--- src/rtl/pad_rd.sv ---
// Read engine for a byte-wide peripheral reached through bicell pads: presents an
// address, pulses an active-low read strobe, waits for a synchronised ready, captures pad data.
module pad_rd #(
  parameter int DW       = 8,
  parameter int AW       = 16,
  parameter int WAIT_CYC = 3,
  parameter int TMO_CYC  = 31
) (
  input  logic          C,
  input  logic          RN,
  input  logic          REQ,
  input  logic [AW-1:0] ADDR,
  output logic          BUSY,
  output logic          DONE,
  output logic          ERR,
  output logic [DW-1:0] DATA,
  output logic [AW-1:0] PA,
  output logic          PIE,
  output logic          PRD_N,
  input  logic          PRDY,
  input  logic [DW-1:0] PD
);

  typedef enum logic [2:0] {
    IDLE,
    SETUP,
    STROBE,
    CAPTURE,
    DONE_ST
  } state_t;

  localparam logic [7:0] WAIT_LIM = 8'(WAIT_CYC - 1);
  localparam logic [7:0] TMO_LIM  = 8'(TMO_CYC - 1);

  state_t     state;
  logic [7:0] cnt;
  logic       rdy_p0;
  logic       rdy_p1;

  function automatic logic [7:0] sat_inc(input logic [7:0] v);
    return (v == 8'hFF) ? v : v + 8'd1;
  endfunction

  // The pad is never driven from this block while reading.
  assign PIE = 1'b0;

  // PRDY synchroniser stages p0/p1
  always_ff @(posedge C) begin
    if (!RN) begin
      rdy_p0 <= 1'b0;
      rdy_p1 <= 1'b0;
    end else begin
      rdy_p0 <= PRDY;
      rdy_p1 <= rdy_p0;
    end
  end

  always_ff @(posedge C) begin
    if (!RN) begin
      state <= IDLE;
      cnt   <= 8'd0;
      BUSY  <= 1'b0;
      DONE  <= 1'b0;
      ERR   <= 1'b0;
      DATA  <= '0;
      PA    <= '0;
      PRD_N <= 1'b1;
    end else begin
      case (state)
        IDLE: begin
          if (REQ) begin
            PA    <= ADDR;
            BUSY  <= 1'b1;
            ERR   <= 1'b0;
            state <= SETUP;
          end
        end
        SETUP: begin
          cnt   <= 8'd0;
          PRD_N <= 1'b0;
          state <= STROBE;
        end
        STROBE: begin
          cnt <= sat_inc(cnt);
          // Ready wins over timeout when both hold in the same cycle.
          if (cnt >= WAIT_LIM && rdy_p1) begin
            state <= CAPTURE;
          end else if (cnt == TMO_LIM) begin
            PRD_N <= 1'b1;
            DONE  <= 1'b1;
            ERR   <= 1'b1;
            state <= DONE_ST;
          end
        end
        CAPTURE: begin
          DATA  <= PD;
          PRD_N <= 1'b1;
          DONE  <= 1'b1;
          ERR   <= 1'b0;
          state <= DONE_ST;
        end
        DONE_ST: begin
          DONE  <= 1'b0;
          BUSY  <= 1'b0;
          state <= IDLE;
        end
        default: begin
          PRD_N <= 1'b1;
          DONE  <= 1'b0;
          BUSY  <= 1'b0;
          state <= IDLE;
        end
      endcase
    end
  end

endmodule

--- config.mk ---
export PLATFORM = ihp-sg13g2
export DESIGN_NAME = pad_rd
export DESIGN_NICKNAME = d
export VERILOG_FILES = /design/src/rtl/pad_rd.sv
export SDC_FILE = /design/constraint.sdc
export NUM_CORES = 1
export LEC_CHECK = 0
export BUFFER_PORTS_ARGS = -buffer_cell sg13g2_buf_2
export CORE_MARGIN = 25
export CORE_UTILIZATION = 53
export DETAILED_ROUTE_END_ITERATION = 10
export PLACE_DENSITY = 0.82
export SLEW_MARGIN = 20
export SYNTH_ARGS = -nofsm -noshare
export SYNTH_HDL_FRONTEND = slang
export SYNTH_SLANG_ARGS = --single-unit
--- constraint.sdc ---
create_clock -name C -period 1.2 [get_ports C]
set_input_delay 0.18 -clock C [delete_from_list [all_inputs] [get_ports C]]
set_output_delay 0.18 -clock C [all_outputs]
set_load 0.02 [all_outputs]
==> results by group <==
Finish
  – Register area: 0.002009 mm²
  – P&R area growth vs syn: 25.64%
  – Layout fillers: 317
  – ANT cells: 0
  – Nets: 331
  – Layout cell share with drive strength beyond 1: 0.2273
  – Area of the multi-input gates: 0.001413 mm²

Critical path
  – Crit path kind: reg2reg
  – CP max stage cell: dfrbpq_1
  – CP max FO: 7
  – Critical path launch point type: register
  – R2R depth: 5
  – CP Data Arrival Time: 1.19 ns
  – Buffers & Inverters on Critical Path: 2
  – CP delay by family, top: compound AO/OA/AOI/OAI gates
  – CP Capture Type: register
  – CP most frequent cell: buf_1
  – Levels on crit path: 5
  – Flop2flop setup slack: 0.11 ns
  – CP cell instances: buf_1 > buf_1 > o21ai_1 > a21o_1 > a22oi_1
  – Worst path max stage delay: 0.23 ns
  – Worst Path Required: 1.30 ns

Clock tree
  – Reg clk slew, reported paths: 0.04 ns
  – Clock latency on the worst-skew pair: 0.23 ns
  – Post-CTS Repair Setup Buffers: 0
  – Cts hold-fix bufs: 0
  – Post-CTS sizing: 0
  – CTS sink count: 41
  – CTS Buffer Depth: 2
  – CTS tree: built
  – Num CTS Buffers: 9
  – Root buffer selected by CTS: buf_4
  – Htree depth: 3

Global routing
  – Global-route wire length before repair: 10450 µm
  – Number of global-route vias before repair: 1609
  – Gr usage total: 0.05432
  – Initial antenna violation count: 0
  – Congestion Overflow GR: 0
  – Largest net degree at the start of global routing: 9

Floorplanning
  – Ports: 57
  – Full die area: 0.01756 mm²
  – Cell row count: 21
  – Tap cells: 0
  – Die Y: 132.5 µm
  – Core area: 0.006477 mm²
  – Effective utilization at floorplan: 0.5571
  – Die Wd: 132.5 µm

Timing
  – Final count of negative-setup-slack endpoints: 0
  – Max-fanout violation count: 0
  – Endpoints failing hold: 0
  – Minimum clock period after layout: 1.088 ns
  – FMAX: 918.9 MHz
  – Final hold slack: 0.1153 ns
  – Relative slew margins: 0.8870
  – Unrepaired setup endpoints after global routing: no
  – Fin. max-slew vios: 0
  – Setup TNS Final: 0 ns
  – Final period util: 0.9069
  – Worst slew pin tran: 0.2834 ns
  – Layout Skew: 0.008758 ns

Power and ir drop
  – Pwr Density: 624.7 mW/mm²
  – Leakage: 0.1448 µW
  – VDD IR max: 0.005113 V

Drt
  – Final wirelength: 6697 µm
  – DR WL/cell: 21.74 µm
  – Antenna Nets Post-Route: 0
  – First drt pass iteration count: 4
  – First DRT Iteration DRCs: 122
  – Via/cell ratio: 4.997
  – Via count: 1539
  – Residual DRC: 0

Synthesis
  – Largest cells by area after synthesis: dfrbpq_1 (56%), mux2_1 (8.5%), and2_1 (4.8%)
  – Avg Inst Size Synth: 18.51 µm²
  – Yosys cell types: 32
  – Yosys warnings: 1
  – Post-synthesis register bit count: 41
  – Mapped Cells: 195
  – Register area share after synthesis: 0.5566
  – Yosys top cell area share: 0.5566
  – Post-synth top area cell: dfrbpq_1
  – Synthesized area: 0.003609 mm²

Placement
  – Hpwl dp: 5488 µm
  – Input/output buffers: 55
  – Global placer's final weighted congestion: 0.5233

Run status
  – Outcome: finished, final reports clean

Min path
  – HP Class: in2reg
  – Worst hold stages: 2

Flow run
  – # Max-Cap Violations: 0
-- final cells by class --
class,count,share of cell area
Sequential cell,41,0.4430
Multi-Input combinational cell,133,0.3117
Clock inverter,7,0.008403
Tie cell,42,0.06723
Inverter,8,0.009604
Timing Repair Buffer,68,0.1313
Clock buffer,9,0.02881
-- power by group --
| part | total, µW | switching [µW] | internal, µW |
|---|---|---|---|
| sequential | 1940 | 24.1 | 1910 |
| combinational | 274 | 141 | 134 |
| clock | 619 | 326 | 293 |
| total | 2830 | 491 | 2340 |
-- synth_stat cells, drive strengths merged --
library cell,number
tielo,1
buf,11
xnor2,2
a22oi,3
dfrbpq,41
or3,2
inv,8
nand2,12
nand3b,1
nor2,4
nand3,14
nand4,2
nand2b,9
a21oi,18
and2,19
nor2b,5
nor4,4
o21ai,11
nor3,5
tiehi,1
a21o,2
mux2,17
or2,2
a221oi,1
-- sequential cells by signal (all words and copies together) (netlist names), 3 cells and up --
signal,cells
state,3
cnt,8
DATA,8
PA,16
-- placed cells by master (no fill, tap or decap) --
master and instances:
a221oi_1 1, xnor2_1 2, dfrbpq_1 41, nor2_2 1, buf_1 12, inv_1 15, o21ai_1 11, a22oi_1 3
nand3_1 14, and2_1 19, tiehi 41, or2_1 2, nand4_1 2, a21o_1 2, nand2b_2 1, nor2b_1 5
tielo 1, or3_1 2, nor3_1 4, nor4_1 3, a21oi_1 18, nand2_1 11, nand2_2 1, mux2_1 17
nor2_1 3, nor4_2 1, nand3b_1 1, nand2b_1 8, buf_2 56, buf_4 9, nor3_2 1
-- worst paths after layout --
check / start / to
max: state[2] / cnt[5]
min: PRDY / rdy_p0
max reg2reg: state[2] / cnt[5]
min reg2reg: rdy_p0 / rdy_p1
-- metrics by stage --
| stage | utilization | area, µm² | std cells | setup slack, ns | total power, µW |
|---|---|---|---|---|---|
| floorplan | - | 3899 | 235 | 0.2943 | 2150 |
| global placement | 0.6740 | 4365 | 292 | 0.1678 | 2231 |
| detailed placement | 0.6740 | 4365 | 292 | 0.1525 | 2238 |
| CTS | 0.7000 | 4534 | 308 | 0.1388 | 2847 |
| global route | 0.7000 | 4534 | 308 | 0.01681 | 2942 |
| finish | 0.7000 | 4534 | 308 | 0.1117 | 2833 |
-- cells by family after synthesis --
family / share of synthesized area
buffers and inverters: 0.04776
AOI/OAI and AO/OA: 0.09298
other: 0.004022
DFF: 0.5566
and+or+nand+nor: 0.2051
xor gates and xnor gates: 0.008044
muxes: 0.08547
-- per-layer routing --
metal / part of all wire / GRT usage / vias to the layer above / routed length (µm)
Metal5: 0 / 0 / - / 0
Metal4: 0.0055 / 0 / 0 / 37
Metal3: 0.42 / 0.08216 / 12 / 2833
Metal2: 0.57 / 0.1421 / 650 / 3827
Metal1: - / - / 877 / -
(Power assumes the default switching activity.)
